$ cat config.mk
export PLATFORM = ihp-sg13g2
export DESIGN_NAME = mul_acc_stage
export DESIGN_NICKNAME = d
export VERILOG_FILES = /design/src/rtl/mul_acc_stage.sv
export SDC_FILE = /design/constraint.sdc
export NUM_CORES = 1
export LEC_CHECK = 0
export BUFFER_PORTS_ARGS = -buffer_cell sg13g2_buf_2
export CAP_MARGIN = 20
export CORE_MARGIN = 18
export CORE_UTILIZATION = 60
export CTS_BUF_LIST = sg13g2_buf_2
export CTS_CLUSTER_DIAMETER = 120
export DETAILED_ROUTE_END_ITERATION = 12
export PLACE_DENSITY = 0.83
export REMOVE_ABC_BUFFERS = 1
export SLEW_MARGIN = 5
export SYNTH_ARGS = -nofsm -noshare
export SYNTH_HDL_FRONTEND = slang
export SYNTH_SLANG_ARGS = --single-unit
$ cat constraint.sdc
create_clock -name clk -period 3.35 [get_ports clk]
set_clock_uncertainty 0.1 [all_clocks]
set_input_delay 0.1675 -clock clk [delete_from_list [all_inputs] [get_ports clk]]
set_output_delay 0.1675 -clock clk [all_outputs]
set_load 0.05 [all_outputs]
$ cat src/rtl/mul_acc_stage.sv
// mul_acc_stage: handshaked multiply-accumulate stage summing signed 64-bit product frames.
// Optional MUL_ACC_SATURATE_EN clamps the accumulator on signed overflow instead of wrapping.
module mul_acc_stage #(
    parameter int ACC_W = 64,
    parameter int CNT_W = 16
) (
    input  logic             clk,
    input  logic             rst,
    input  logic             in_valid,
    output logic             in_ready,
    input  logic [63:0]      product,
    input  logic             in_last,
    input  logic             acc_clear,
    output logic             out_valid,
    input  logic             out_ready,
    output logic [ACC_W-1:0] acc_out,
    output logic [CNT_W-1:0] out_count,
    output logic             overflow
);
    localparam logic [0:0] ACCUM = 1'b0;
    localparam logic [0:0] HOLD  = 1'b1;

    logic [0:0]       state_q, state_d;
    logic [ACC_W-1:0] acc_q, acc_d, res_q, res_d;
    logic [CNT_W-1:0] cnt_q, cnt_d, rcnt_q, rcnt_d;
    logic             ovf_q, ovf_d, rovf_q, rovf_d;
    logic [ACC_W-1:0] addend, sum, acc_nxt;
    logic [CNT_W-1:0] cnt_inc;
    logic             ovf_now, accept;

    assign in_ready  = (state_q == ACCUM) && !acc_clear;
    assign accept    = in_valid && in_ready;
    assign out_valid = (state_q == HOLD);
    assign acc_out   = res_q;
    assign out_count = rcnt_q;
    assign overflow  = rovf_q;

    assign addend  = ACC_W'($signed(product));
    assign sum     = acc_q + addend;
    assign ovf_now = (acc_q[ACC_W-1] == addend[ACC_W-1]) && (sum[ACC_W-1] != acc_q[ACC_W-1]);
    assign cnt_inc = &cnt_q ? cnt_q : cnt_q + CNT_W'(1);
`ifdef MUL_ACC_SATURATE_EN
    // Overflow direction always matches the addend's sign, so clamp toward it.
    assign acc_nxt = !ovf_now ? sum :
                     addend[ACC_W-1] ? {1'b1, {(ACC_W-1){1'b0}}} : {1'b0, {(ACC_W-1){1'b1}}};
`else
    assign acc_nxt = sum;
`endif

    always_comb begin
        state_d = state_q;
        acc_d   = acc_q;
        cnt_d   = cnt_q;
        ovf_d   = ovf_q;
        res_d   = res_q;
        rcnt_d  = rcnt_q;
        rovf_d  = rovf_q;
        if (state_q == ACCUM && acc_clear) begin
            acc_d = '0;
            cnt_d = '0;
            ovf_d = 1'b0;
        end else if (accept && in_last) begin
            res_d   = acc_nxt;
            rcnt_d  = cnt_inc;
            rovf_d  = ovf_q | ovf_now;
            acc_d   = '0;
            cnt_d   = '0;
            ovf_d   = 1'b0;
            state_d = HOLD;
        end else if (accept) begin
            acc_d = acc_nxt;
            cnt_d = cnt_inc;
            ovf_d = ovf_q | ovf_now;
        end else if (state_q == HOLD && out_ready) begin
            state_d = ACCUM;
        end
    end

    always_ff @(posedge clk) begin
        if (rst) begin
            state_q <= ACCUM;
            acc_q   <= '0;
            cnt_q   <= '0;
            ovf_q   <= 1'b0;
            res_q   <= '0;
            rcnt_q  <= '0;
            rovf_q  <= 1'b0;
        end else begin
            state_q <= state_d;
            acc_q   <= acc_d;
            cnt_q   <= cnt_d;
            ovf_q   <= ovf_d;
            res_q   <= res_d;
            rcnt_q  <= rcnt_d;
            rovf_q  <= rovf_d;
        end
    end
endmodule

## Word level (Yosys, flattened, before mapping)

Index checks and enable logic that the tools add are counted.

- Bits in registers: 163
- Input port bits: 70
- Output and inout bits: 83
- Logic and storage cells: 31

- Add/sub/neg operators: 2
- Eq/ne operators: 3
- Mux-type cells: 4
- Bitwise operators: 3
- Reduce and logical (&&, ||, !) cells: 12

Operator list:

| kind | number |
|---|---|
| adder 64 bit | 1 |
| adder 16 x 1 -> 16 bit, second input constant | 1 |
| 2-to-1 mux 16 bit | 1 |
| AND reduction 16 bit | 1 |
| logical AND 1 bit | 6 |
| 2-to-1 mux 1 bit | 3 |
| AND reduction 3 bit | 1 |
| OR reduction 3 bit | 1 |
| inequality test 2 x 1 -> 1 bit, second input constant | 1 |
| inverter 1 bit | 2 |
| AND reduction 2 bit | 1 |
| nonzero test 2 bit | 1 |
| == test 1 bit | 1 |
| zero test 1 bit | 1 |
| inequality test 1 bit | 1 |
| bitwise OR 1 bit | 1 |

## Logic depth before layout (Yosys ltp)

Gate-level depths: netlist of the first run.

- Depth in word-level cells: 6
- Mapped depth: 19

## Least setup slack after synthesis of the first run

OpenSTA, ideal clock, no wires.

- Path type: reg-to-reg
- From: register cnt_q[0]
- To: register cnt_q[12]
- Library setup time: 0.130 ns
- Arrival time: 2.024 ns
- Data required time: 3.120 ns
- Slack: 1.096 ns
- Stages on the path, launching flop included: 19
- Cells stage by stage: dfrbpq_1 buf_8 and4_1 buf_2 and3_1 buf_4 and4_1 and2_1 and2_1 buf_2 and2_1 buf_2 nand2_1 nor2_2 and2_1 and2_1 nand2b_2 nor2_1 nor3_1

- Cells in the longest elaborated chain, start to end: 2

RTL lines:

| element | RTL line | text |
|---|---|---|
| from (decl) | 25 | `logic [CNT_W-1:0] cnt_q, cnt_d, rcnt_q, rcnt_d;` |
| from (signal assigned) | 91 | `cnt_q <= cnt_d;` |
| adder 16 x 1 -> 16 bit / AND reduction 16 bit (equally long branches) | 41 | `assign cnt_inc = &cnt_q ? cnt_q : cnt_q + CNT_W'(1);` |
| 2-to-1 mux 16 bit * | 41 |  |

Every way passes the cells marked *; elsewhere a longest branch is shown, timed or not.
A chain may end at the register's enable or synchronous reset.

## Final worst setup path of the first run

- From: register acc_q[6]
- To: register res_q[61] (netlist: acc_out[61])

- Cells in the longest elaborated chain, start to end: 1

RTL lines:

| element | RTL line | text |
|---|---|---|
| from (decl) | 24 | `logic [ACC_W-1:0] acc_q, acc_d, res_q, res_d;` |
| from (signal assigned) | 82 | `acc_q <= '0;` |
| from (signal assigned) | 90 | `acc_q <= acc_d;` |
| adder 64 bit | 39 | `assign sum = acc_q + addend;` |
| to (signal assigned) | 93 | `res_q <= res_d;` |
| to (decl) | 24 |  |

No other way between the ends.

==> flow_metrics.py, run 1 <==
metrics = {
    "yosys": {
        "post_synth_mux_area_share_pct": 0,
        "syn-instance-count": 1510,
        "avgSynthCellArea_um2": 13.8,
        "synth_compound_gate_area_share_pct": 14.5,
        "number_of_flip_flops_and_latches_in_the_synthesized_netlist": 163,
        "synth_comb_area_leader": "simple AND/OR/NAND/NOR gates",
        "yosys_warnings": 1,
        "synth_xor_xnor_area_share_pct": 14.8,
        "synth_area_um2": 20800,
        "yosysTopAreaCell": "sg13g2_dfrbpq_1",
        "post_synth_and_or_nand_nor_area_fraction_pct": 25.8,
        "synth_seq_area_share_pct": 38.4,
        "post_synth_num_cell_types": 34,
        "top_cells_by_area_synth": "sg13g2_dfrbpq_1 38%, sg13g2_xnor2_1 9.4%, sg13g2_nor2_1 8.8%",
        "synth.top_cell.area_share_pct": 38.4,
    },
    "clocking": {
        "cts-resized-gates": 0,
        "clock_path_buffers": 3,
        "cts_inserted_buffers": 49,
        "insertion_delay_ps": 440,
        "h_tree_levels": 5,
        "clk_pin_slew_ps": 60,
        "cts_tree": "built",
        "cts_root_buffer": "sg13g2_buf_2",
        "clock-sinks": 163,
    },
    "sta": {
        "timing.slew.headroom_pct": 88.0,
        "fanout_violations": 1,
        "tightest_slew_ps": 301,
        "clock.fmax_mhz": 318,
        "finalCritPeriodShare_pct": 93.8,
        "layout_setup_ws_ps": 208,
        "slew_violations": 0,
        "tns_ps": 0,
        "hold_ws_ps": 43.8,
        "final.min_clock_period_ps": 3140,
        "finalHoldViolations": 0,
        "finalSetupViolCount": 0,
    },
    "placed_design": {
        "half_perimeter_wire_length_after_detailed_placement_um": 32400,
        "numPortBuffers": 152,
        "gpl.final_weighted_congestion": 0.500,
        "placement.setup.worst_slack_ps": 542,
    },
    "worst_setup_path": {
        "timing.rr.start": "acc_q[6]$_SDFFE_PP0P_",
        "r2r_slack_ps": 210,
        "startpoint_type": "flip-flop",
        "critPathRequiredTime_ps": 3560,
        "critical_path.startpoint": "acc_q[6]$_SDFFE_PP0P_",
        "critical_path_class": "flip-flop to flip-flop",
        "critical_path_peak_fanout": 5,
        "ff2ff_path_depth": 16,
        "critical_path.endpoint_type": "flip-flop",
        "worstReg2RegEnd": "acc_out[61]$_SDFFE_PP0P_",
        "arrival_worst_endpoint_ps": 3350,
    },
    "finish": {
        "post_layout_nets": 1920,
        "layout-drive-gt1-share_pct": 11.5,
        "insertedDiodeCount": 0,
        "nFillCells": 1758,
        "layout-area-overhead-vs-synth_pct": 15.1,
    },
    "min_path": {
        "hold_path.class": "input pin to flip-flop",
        "hp-start": "product[28]",
        "min_delay_path_depth": 6,
        "hold_path_end": "acc_out[29]$_SDFFE_PP0P_",
    },
    "run": {
        "maxCapViolCount": 0,
    },
    "power_and_ir_drop": {
        "pwr-share-seq_pct": 66.9,
        "post-layout-total-power_mw": 4.07,
        "power.share.combinational_pct": 14.0,
        "pwr-share-clk_pct": 19.1,
        "pwr_density_cell_nw_per_um2": 170,
        "worst_ir_drop_vdd_mv": 2.19,
        "p_int_mw": 3.20,
        "leakagePower_nw": 753,
        "power.switching_mw": 0.874,
        "fraction_of_power_spent_switching_nets_pct": 21.5,
    },
    "floorplanning": {
        "initial_cell_density_of_the_core_pct": 60.4,
        "top_level_ports": 153,
        "tapCellCount": 0,
        "fp.coreArea_um2": 34400,
        "row_count": 49,
        "die_w_um": 222,
        "design.die.area_um2": 49400,
        "die_height_um": 222,
    },
    "routing": {
        "drt-initial-drc-count": 601,
        "post_drt_via_cell_ratio": 5.69,
        "wl_um": 41400,
        "drt-pass1-iter-count": 5,
        "vias": 10536,
        "detail_route_antenna_nets": 0,
        "detail_route.drc_violations": 0,
        "routed_wire_length_per_instance_um": 22.3,
    },
    "status": {
        "outcome": "finished, violations left",
        "failed_checks": "max-fanout violations",
    },
    "global_routing": {
        "grt_first_pass_wirelength_um": 65500,
        "globalRouteTotalUtil_pct": 11.1,
        "grt_overflow": 0,
        "antenna_found_initial": 0,
        "grt_start_max_net_pins": 17,
        "vias_in_the_first_global_route": 10582,
    },
}
==> worst max-delay path by stage <==
stage,end,slack (ps),cells past startpoint
after floorplan,acc_q[51]$_SDFFE_PP0P_,-1040,6
after global placement,acc_out[61]$_SDFFE_PP0P_,650,15
after detailed placement,acc_out[61]$_SDFFE_PP0P_,540,15
after CTS,acc_out[61]$_SDFFE_PP0P_,130,15
after global routing,acc_out[61]$_SDFFE_PP0P_,-7,16
final,acc_out[61]$_SDFFE_PP0P_,210,16
==> cell families after synthesis <==
group,Yosys count
simple gates,650
compound gates,307
xor+xnor,212
other cells,1
buf+inv,177
flops,163
==> cell usage in the layout (no fill, tap or decap), drive strengths merged, types with 38 or more instances in the layout <==
master       instances
buf                270
nor2               256
dfrbpq             163
tiehi              163
nand2              160
a21oi              153
xnor2              135
o21ai               90
xor2                77
nor3                53
dlygate4sd3         48
and2                40
inv                 38
==> per-layer routing <==
metal   share of wire, %  global-route usage [%]  wire length [um]
Metal2                53                    27.8             22100
Metal3                43                    17.3             17800
Metal4               3.5                   0.196              1440
Metal5             0.070                       0                29
==> per-stage QoR <==
stage	std cells	area, um^2	util, %
global route	1851	23900	69.6
finish	1851	23900	69.6
global placement	1750	22700	65.9
detailed placement	1750	22700	65.9
floorplan	1530	20800	-
CTS	1846	23900	69.4
==> worst max-delay path, cell delays in order (launching register included) <==
cell                  delay (ps)
sg13g2_dfrbpq_1              260
sg13g2_a22oi_1               130
sg13g2_o21ai_1               140
sg13g2_nand4_1               180
sg13g2_a21o_1                210
sg13g2_a221oi_1              180
sg13g2_buf_2                 140
sg13g2_nor2_1                 80
sg13g2_o21ai_1               230
sg13g2_a21oi_2               130
sg13g2_o21ai_1               290
sg13g2_a221oi_1              170
sg13g2_xnor2_1               140
sg13g2_xnor2_1               120
sg13g2_nand2_1                60
sg13g2_dlygate4sd3_1         380
sg13g2_a21oi_1                70
==> state kept, by name, indices dropped and copies added, names as in the netlist <==
signal,flops
acc_out,64
acc_q,64
cnt_q,16
out_count,16
out_valid,1
overflow,1
ovf_q,1
==> cell type report <==
type / count / area, um^2 / share of cell area (%)
clock buffer: 49 / 445 / 1.86
clock inverter: 3 / 16.3 / 0.0682
inverter: 35 / 191 / 0.796
multi-input combinational: 1169 / 11500 / 47.8
sequential: 163 / 7990 / 33.4
tie: 163 / 1180 / 4.94
timing repair buffer: 269 / 2670 / 11.1
==> power by group through the flow <==
stage | clock (mW) | sequential [mW] | combinational, mW
3_3_place_gp | 0 | 2.77 | 0.513
3_5_place_dp | 0 | 2.77 | 0.523
4_1_cts | 0.790 | 2.72 | 0.559
2_1_floorplan | 0 | 2.83 | 0.282
5_1_grt | 0.881 | 2.72 | 0.622
6_report | 0.778 | 2.72 | 0.568
==> Yosys cell counts, drive strengths merged <==
master and count:
a21oi 153, nand2 160, a221oi 15, nand2b 22, nor2 256, nand3 23, and4 5, a22oi 23
a21o 26, or2 29, nor3 53, nand4 13, and3 7, buf 142, or3 10, and2 40
tiehi 1, nor4 10, inv 35, xnor2 135, dfrbpq 163, nand3b 2, nor2b 15, xor2 77
o21ai 90, or4 5
==> repair_timing <==
item	4_1_cts	5_1_grt
endpoints found under the setup margin	0	1
endpoints found under the hold margin	62	5
hold buffers	44	4
setup buffers	0	1
Power figures use the tool's default switching activity.
==> inputs of run 2 (changes only) <==
--- a/config.mk
+++ b/config.mk
@@ -11,6 +11,7 @@
 export CORE_UTILIZATION = 60
 export CTS_BUF_LIST = sg13g2_buf_2
 export CTS_CLUSTER_DIAMETER = 120
+export CTS_CLUSTER_SIZE = 5
 export DETAILED_ROUTE_END_ITERATION = 12
 export PLACE_DENSITY = 0.83
 export REMOVE_ABC_BUFFERS = 1
==> constraint.sdc (replaced) <==
create_clock -name clk -period 2.9 [get_ports clk]
set_clock_uncertainty 0.1 [all_clocks]
set_input_delay 0.145 -clock clk [delete_from_list [all_inputs] [get_ports clk]]
set_output_delay 0.145 -clock clk [all_outputs]
set_load 0.05 [all_outputs]
==> run 2 against run 1 <==
Non-clock buffer count increased by 16; critical path depth decreased by 1; cell area is 1.0% higher; highest routed layer is now Metal4; the run still ends with max-fanout violations unresolved; critical path type unchanged; first-iteration DRC count shrank 9.2%; via count about the same; fmax grew 16%; cell count up 0.86%.
==> flow_metrics.py, run 2 (synthesis results as in run 1) <==
metrics = {
    "routing": {
        "wl_um": 42100,
        "metal2Wirelength_um": 23000,
        "vias": 10540,
        "detail_route.drc_violations": 0,
        "metal4WireLength_um": 1340,
        "routed_wire_length_per_instance_um": 22.5,
        "drt-initial-drc-count": 546,
        "route.metal3.wl_um": 17800,
        "detail_route_antenna_nets": 0,
        "drt-pass1-iter-count": 5,
        "post_drt_via_cell_ratio": 5.65,
    },
    "worst_setup_path": {
        "arrival_worst_endpoint_ps": 2930,
        "crit_path_cell_trace": "xor2_1 -> and4_1 -> nand4_1 -> buf_4 -> nor3_2 -> nand3_1 -> a21oi_1 -> or3_1 -> a21o_1 -> and2_1 -> nor2_1 -> nor2_1 -> nand4_1 -> nand3_1 -> dlygate4sd3_1",
        "cp.buffers_inverters": 2,
        "critPathRequiredTime_ps": 3130,
        "critical_path_peak_fanout": 7,
        "cell_type_group_with_the_largest_total_delay_on_the_critical_path": "simple AND/OR/NAND/NOR gates",
        "cpMaxStageDelayCell": "sg13g2_dlygate4sd3_1",
        "critical_path.endpoint_type": "flip-flop",
        "critical_path_class": "flip-flop to flip-flop",
        "startpoint_type": "flip-flop",
        "max_stage_delay_ps": 360,
    },
    "global_routing": {
        "vias_in_the_first_global_route": 10485,
        "antenna_found_initial": 0,
        "globalRouteTotalUtil_pct": 11.2,
        "grt_first_pass_wirelength_um": 65800,
        "grt_start_max_net_pins": 17,
        "grt_overflow": 0,
    },
    "finish": {
        "layout-drive-gt1-share_pct": 11.8,
        "layout-area-overhead-vs-synth_pct": 16.3,
        "mostFrequentLayoutCell": "sg13g2_nor2_1",
        "fin_util_pct": 70.3,
        "final_cell_mix": "253 x sg13g2_nor2_1, 205 x sg13g2_buf_2, 163 x sg13g2_tiehi",
        "post_layout_nets": 1936,
        "nFillCells": 1726,
        "insertedDiodeCount": 0,
    },
    "placed_design": {
        "numPortBuffers": 152,
        "gpl.final_weighted_congestion": 0.502,
        "half_perimeter_wire_length_after_detailed_placement_um": 32800,
    },
    "sta": {
        "tightest_slew_ps": 260,
        "final.min_clock_period_ps": 2700,
        "clock.fmax_mhz": 370,
        "hold_ws_ps": 38.0,
        "finalHoldViolations": 0,
        "timing.slew.headroom_pct": 89.6,
        "finalCritPeriodShare_pct": 93.3,
        "slew_violations": 0,
        "rsz0062_at_grt": "no",
        "finalSetupViolCount": 0,
        "fanout_violations": 1,
    },
    "power_and_ir_drop": {
        "worst_ir_drop_vdd_mv": 4.48,
        "pwr-share-clk_pct": 18.9,
        "leakagePower_nw": 749,
        "pwr_density_cell_nw_per_um2": 195,
        "power.switching_mw": 1.00,
        "power.share.combinational_pct": 14.2,
        "p_int_mw": 3.70,
        "pwr-share-seq_pct": 66.9,
        "fraction_of_power_spent_switching_nets_pct": 21.3,
    },
    "clocking": {
        "clock-sinks": 163,
        "h_tree_levels": 5,
        "cts_root_buffer": "sg13g2_buf_2",
        "clock_path_buffers": 3,
        "cts_inserted_buffers": 49,
        "insertion_delay_ps": 460,
        "clk_pin_slew_ps": 70,
        "cts_tree": "built",
    },
    "floorplanning": {
        "fp.coreArea_um2": 34400,
        "initial_cell_density_of_the_core_pct": 60.4,
        "row_count": 49,
        "tapCellCount": 0,
        "top_level_ports": 153,
        "die_height_um": 222,
        "die_w_um": 222,
        "design.die.area_um2": 49400,
    },
    "run": {
        "maxCapViolCount": 0,
    },
    "min_path": {
        "hold_path.class": "input pin to flip-flop",
    },
    "status": {
        "failed_checks": "max-fanout violations",
        "outcome": "finished, violations left",
    },
}
==> run 2: changes by cell type in the layout (fill, tap and decap cells not counted), sizes merged <==
cell and change:
buf +5, dlygate4sd3 +11
==> run 2: path summary, 6_finish.rpt <==
check | start | end | slack [ps] | cells after the start
hold reg to reg | acc_out[51]$_SDFFE_PP0P_ | acc_out[51]$_SDFFE_PP0P_ | 200 | 2
setup / recovery | acc_q[33]$_SDFFE_PP0P_ | acc_q[51]$_SDFFE_PP0P_ | 200 | 15
setup reg to reg | acc_q[33]$_SDFFE_PP0P_ | acc_q[51]$_SDFFE_PP0P_ | 200 | 15
hold / removal | product[12] | acc_q[12]$_SDFFE_PP0P_ | 40 | 5
==> run 2: routing by layer <==
layer | share of wire, % | GRT usage [%]
Metal4 | 3.2 | 0
Metal2 | 55 | 28.3
Metal3 | 42 | 17.4
Metal5 | 0 | 0
==> run 2: area by class of cell <==
class                   instances  area, um^2  share of cell area, %
clock inverters                 3        16.3                 0.0675
clock buffers                  49         445                   1.84
tie cells                     163        1180                   4.89
repair buffers                285        2900                   12.0
flip-flops and latches        163        7990                   33.0
multi-input cells            1169       11500                   47.4
inverters                      35         191                  0.788
==> run 2: worst reg2reg max path: stages, from the launching register on <==
cell                  delay (ps)
sg13g2_dfrbpq_1              290
sg13g2_xor2_1                170
sg13g2_and4_1                230
sg13g2_nand4_1               150
sg13g2_buf_4                 120
sg13g2_nor3_2                100
sg13g2_nand3_1               100
sg13g2_a21oi_1               150
sg13g2_or3_1                 180
sg13g2_a21o_1                160
sg13g2_and2_1                110
sg13g2_nor2_1                 40
sg13g2_nor2_1                130
sg13g2_nand4_1               140
sg13g2_nand3_1                60
sg13g2_dlygate4sd3_1         360
==> run 2: power by group through the flow <==
stage	logic (mW)	clock network (mW)	registers, mW
after floorplan	0.326	0	3.27
after global placement	0.591	0	3.20
after detailed placement	0.603	0	3.20
after CTS	0.655	0.906	3.14
after global routing	0.730	1.01	3.14
final	0.668	0.890	3.15
==> run 2: through the flow <==
| stage | setup WS (ps) | power [mW] | cell area, um^2 | instances | setup TNS (ps) |
|---|---|---|---|---|---|
| after detailed placement | 73.1 | 3.81 | 22700 | 1748 | 0 |
| after CTS | 59.1 | 4.71 | 24000 | 1856 | 0 |
| after floorplan | -1490 | 3.60 | 20800 | 1530 | -111200 |
| after global placement | 204 | 3.79 | 22700 | 1748 | 0 |
| final | 196 | 4.70 | 24200 | 1867 | 0 |
| after global routing | 10.2 | 4.88 | 24200 | 1867 | 0 |
==> run 2: repair_timing <==
action | CTS | global route
pin swaps | 1 | 5
endpoints found under the hold margin | 93 | 11
setup buffers | 2 | 6
setup endpoints to repair | 2 | 12
hold buffers | 54 | 5
gates resized for setup | 0 | 3
==> inputs of run 3 (changes only) <==
--- a/config.mk
+++ b/config.mk
@@ -9,13 +9,12 @@
 export CAP_MARGIN = 20
 export CORE_MARGIN = 18
 export CORE_UTILIZATION = 60
-export CTS_BUF_LIST = sg13g2_buf_2
 export CTS_CLUSTER_DIAMETER = 120
 export CTS_CLUSTER_SIZE = 5
 export DETAILED_ROUTE_END_ITERATION = 12
-export PLACE_DENSITY = 0.83
+export PLACE_DENSITY = 0.85
 export REMOVE_ABC_BUFFERS = 1
-export SLEW_MARGIN = 5
+export SLEW_MARGIN = 20
 export SYNTH_ARGS = -nofsm -noshare
 export SYNTH_HDL_FRONTEND = slang
 export SYNTH_SLANG_ARGS = --single-unit
==> run 3 against run 2 <==
The run still ends with max-fanout violations unresolved; via count fell by 0.29%; die area did not move; utilization rose by 0.72 points; sequential share of layout area fell by 0.34 points; register-to-register slack improved by 30 ps.
==> flow_metrics.py, run 3 (synthesis results as in run 1) <==
metrics = {
    "global_routing": {
        "globalRouteTotalUtil_pct": 11.2,
        "grt_start_max_net_pins": 17,
        "grt_overflow": 0,
        "vias_in_the_first_global_route": 10373,
        "antenna_found_initial": 0,
        "grt_first_pass_wirelength_um": 65700,
    },
    "worst_setup_path": {
        "arrival_worst_endpoint_ps": 2820,
        "ff2ff_path_depth": 14,
        "critical_path_class": "flip-flop to flip-flop",
        "critical_path.endpoint_type": "flip-flop",
        "critical_path_peak_fanout": 7,
        "critPathRequiredTime_ps": 3050,
        "r2r_slack_ps": 230,
        "startpoint_type": "flip-flop",
        "worstReg2RegEnd": "acc_out[62]$_SDFFE_PP0P_",
        "timing.rr.start": "acc_q[32]$_SDFFE_PP0P_",
    },
    "power_and_ir_drop": {
        "power.switching_mw": 1.21,
        "leakagePower_nw": 760,
        "p_int_mw": 5.00,
        "pwr-share-seq_pct": 51.2,
        "pwr-share-clk_pct": 38.7,
        "power.share.combinational_pct": 10.1,
        "worst_ir_drop_vdd_mv": 3.94,
        "pwr_density_cell_nw_per_um2": 254,
        "fraction_of_power_spent_switching_nets_pct": 19.5,
    },
    "finish": {
        "mostFrequentLayoutCell": "sg13g2_nor2_1",
        "layout-drive-gt1-share_pct": 11.8,
        "layout-area-overhead-vs-synth_pct": 17.5,
        "final_cell_mix": "253 x sg13g2_nor2_1, 163 x sg13g2_dfrbpq_1, 163 x sg13g2_tiehi",
        "final_design_area_excluding_fillers_um2": 24400,
        "post_layout_nets": 1886,
        "insertedDiodeCount": 0,
    },
    "status": {
        "failed_checks": "max-fanout violations",
        "outcome": "finished, violations left",
    },
    "routing": {
        "routed_wire_length_per_instance_um": 23.1,
        "detail_route_antenna_nets": 0,
        "vias": 10509,
        "drt-pass1-iter-count": 4,
        "metal4WireLength_um": 1680,
        "wl_um": 42000,
        "route.metal3.wl_um": 18300,
        "drt-initial-drc-count": 583,
        "detail_route.drc_violations": 0,
        "post_drt_via_cell_ratio": 5.78,
        "metal2Wirelength_um": 22000,
    },
    "sta": {
        "layout_setup_ws_ps": 225,
        "final.min_clock_period_ps": 2670,
        "slew_violations": 0,
        "tightest_slew_ps": 299,
        "fanout_violations": 1,
        "finalSetupViolCount": 0,
        "hold_ws_ps": 20.4,
        "tns_ps": 0,
        "finalCritPeriodShare_pct": 92.2,
        "clock.fmax_mhz": 374,
        "timing.slew.headroom_pct": 88.1,
        "finalHoldViolations": 0,
    },
    "clocking": {
        "insertion_delay_ps": 370,
        "clk_pin_slew_ps": 30,
        "clock-sinks": 163,
        "h_tree_levels": 5,
        "clock_path_buffers": 3,
        "cts_inserted_buffers": 49,
        "cts_root_buffer": "sg13g2_buf_8",
        "cts_tree": "built",
    },
    "floorplanning": {
        "design.die.area_um2": 49400,
        "row_count": 49,
        "fp.coreArea_um2": 34400,
        "tapCellCount": 0,
        "initial_cell_density_of_the_core_pct": 60.4,
        "top_level_ports": 153,
        "die_w_um": 222,
        "die_height_um": 222,
    },
    "placed_design": {
        "numPortBuffers": 152,
        "cell_area_after_placement_um2": 22700,
        "placement.setup.worst_slack_ps": 90.5,
        "gpl.final_weighted_congestion": 0.501,
        "half_perimeter_wire_length_after_detailed_placement_um": 32900,
    },
    "min_path": {
        "hp-start": "product[55]",
        "hold_path.class": "input pin to flip-flop",
        "min_delay_path_depth": 5,
        "hold_path_end": "acc_q[55]$_SDFFE_PP0P_",
    },
    "run": {
        "maxCapViolCount": 0,
    },
}
-- run 3: cell count changes in the layout (fill, tap and decap cells not counted) --
cell / change
sg13g2_a21o_1: +1
sg13g2_a21o_2: -1
sg13g2_buf_1: +1
sg13g2_buf_16: +16
sg13g2_buf_2: -51
sg13g2_buf_4: -2
sg13g2_buf_8: +33
sg13g2_dfrbpq_1: +1
sg13g2_dfrbpq_2: -1
sg13g2_dlygate4sd3_1: -47
-- run 3: worst max path at each step --
| stage | cells after the start | slack, ps | end | start |
|---|---|---|---|---|
| 2_1_floorplan | 6 | -1490 | acc_q[51]$_SDFFE_PP0P_ | out_valid$_SDFFE_PP0P_ |
| 3_3_place_gp | 14 | 190 | acc_out[61]$_SDFFE_PP0P_ | acc_q[6]$_SDFFE_PP0P_ |
| 3_5_place_dp | 14 | 90 | acc_out[61]$_SDFFE_PP0P_ | acc_q[6]$_SDFFE_PP0P_ |
| 4_1_cts | 14 | 90 | acc_out[61]$_SDFFE_PP0P_ | acc_q[6]$_SDFFE_PP0P_ |
| 5_1_grt | 15 | -10 | acc_out[61]$_SDFFE_PP0P_ | acc_q[6]$_SDFFE_PP0P_ |
| 6_report | 14 | 230 | acc_out[62]$_SDFFE_PP0P_ | acc_q[32]$_SDFFE_PP0P_ |
-- run 3: metrics by stage --
stage                     instances  power, mW  util [%]
after floorplan                1530       3.60         -
after global placement         1752       3.79      66.0
after detailed placement       1752       3.81      66.0
after CTS                      1816       6.22      71.0
after global routing           1817       6.41      71.0
final                          1817       6.21      71.0
-- run 3: power groups by stage --
stage / clock (mW) / combinational (mW) / sequential, mW
after global routing: 2.54 / 0.687 / 3.18
after CTS: 2.43 / 0.621 / 3.18
after global placement: 0 / 0.592 / 3.20
after detailed placement: 0 / 0.605 / 3.20
final: 2.41 / 0.627 / 3.18
after floorplan: 0 / 0.326 / 3.27
-- run 3: metal layers --
metal | track usage, % | share of wire [%]
Metal5 | 0 | 0.043
Metal4 | 0.357 | 4.0
Metal3 | 17.5 | 44
Metal2 | 28.2 | 52
-- run 3: what timing repair did --
action / in CTS / in global routing
hold buffers: 12 / 0
setup buffers: 0 / 1
endpoints found under the setup margin: 0 / 11
resized for setup: 0 / 1
endpoints found under the hold margin: 13 / 0
-- run 3: area by class of cell --
| cell class | count | area (um^2) |
|---|---|---|
| Clock buffer | 49 | 1500 |
| Clock inverter | 3 | 16.3 |
| Fill cell | 1647 | 9970 |
| Inverter | 35 | 191 |
| Multi-Input combinational cell | 1169 | 11500 |
| Sequential cell | 163 | 7990 |
| Tie cell | 163 | 1180 |
| Timing Repair Buffer | 235 | 2090 |
-- run 3: critical path: stages (launching register included) --
cell             delay, ps
sg13g2_dfrbpq_1        260
sg13g2_xor2_1          170
sg13g2_and4_1          230
sg13g2_nand4_1         230
sg13g2_nor3_2          170
sg13g2_nand3_1         120
sg13g2_a21oi_1         180
sg13g2_o21ai_1         160
sg13g2_a21oi_1         220
sg13g2_o21ai_1         120
sg13g2_a21oi_1         120
sg13g2_xor2_1          170
sg13g2_xor2_1          150
sg13g2_nand2_1          80
sg13g2_a21oi_1          80
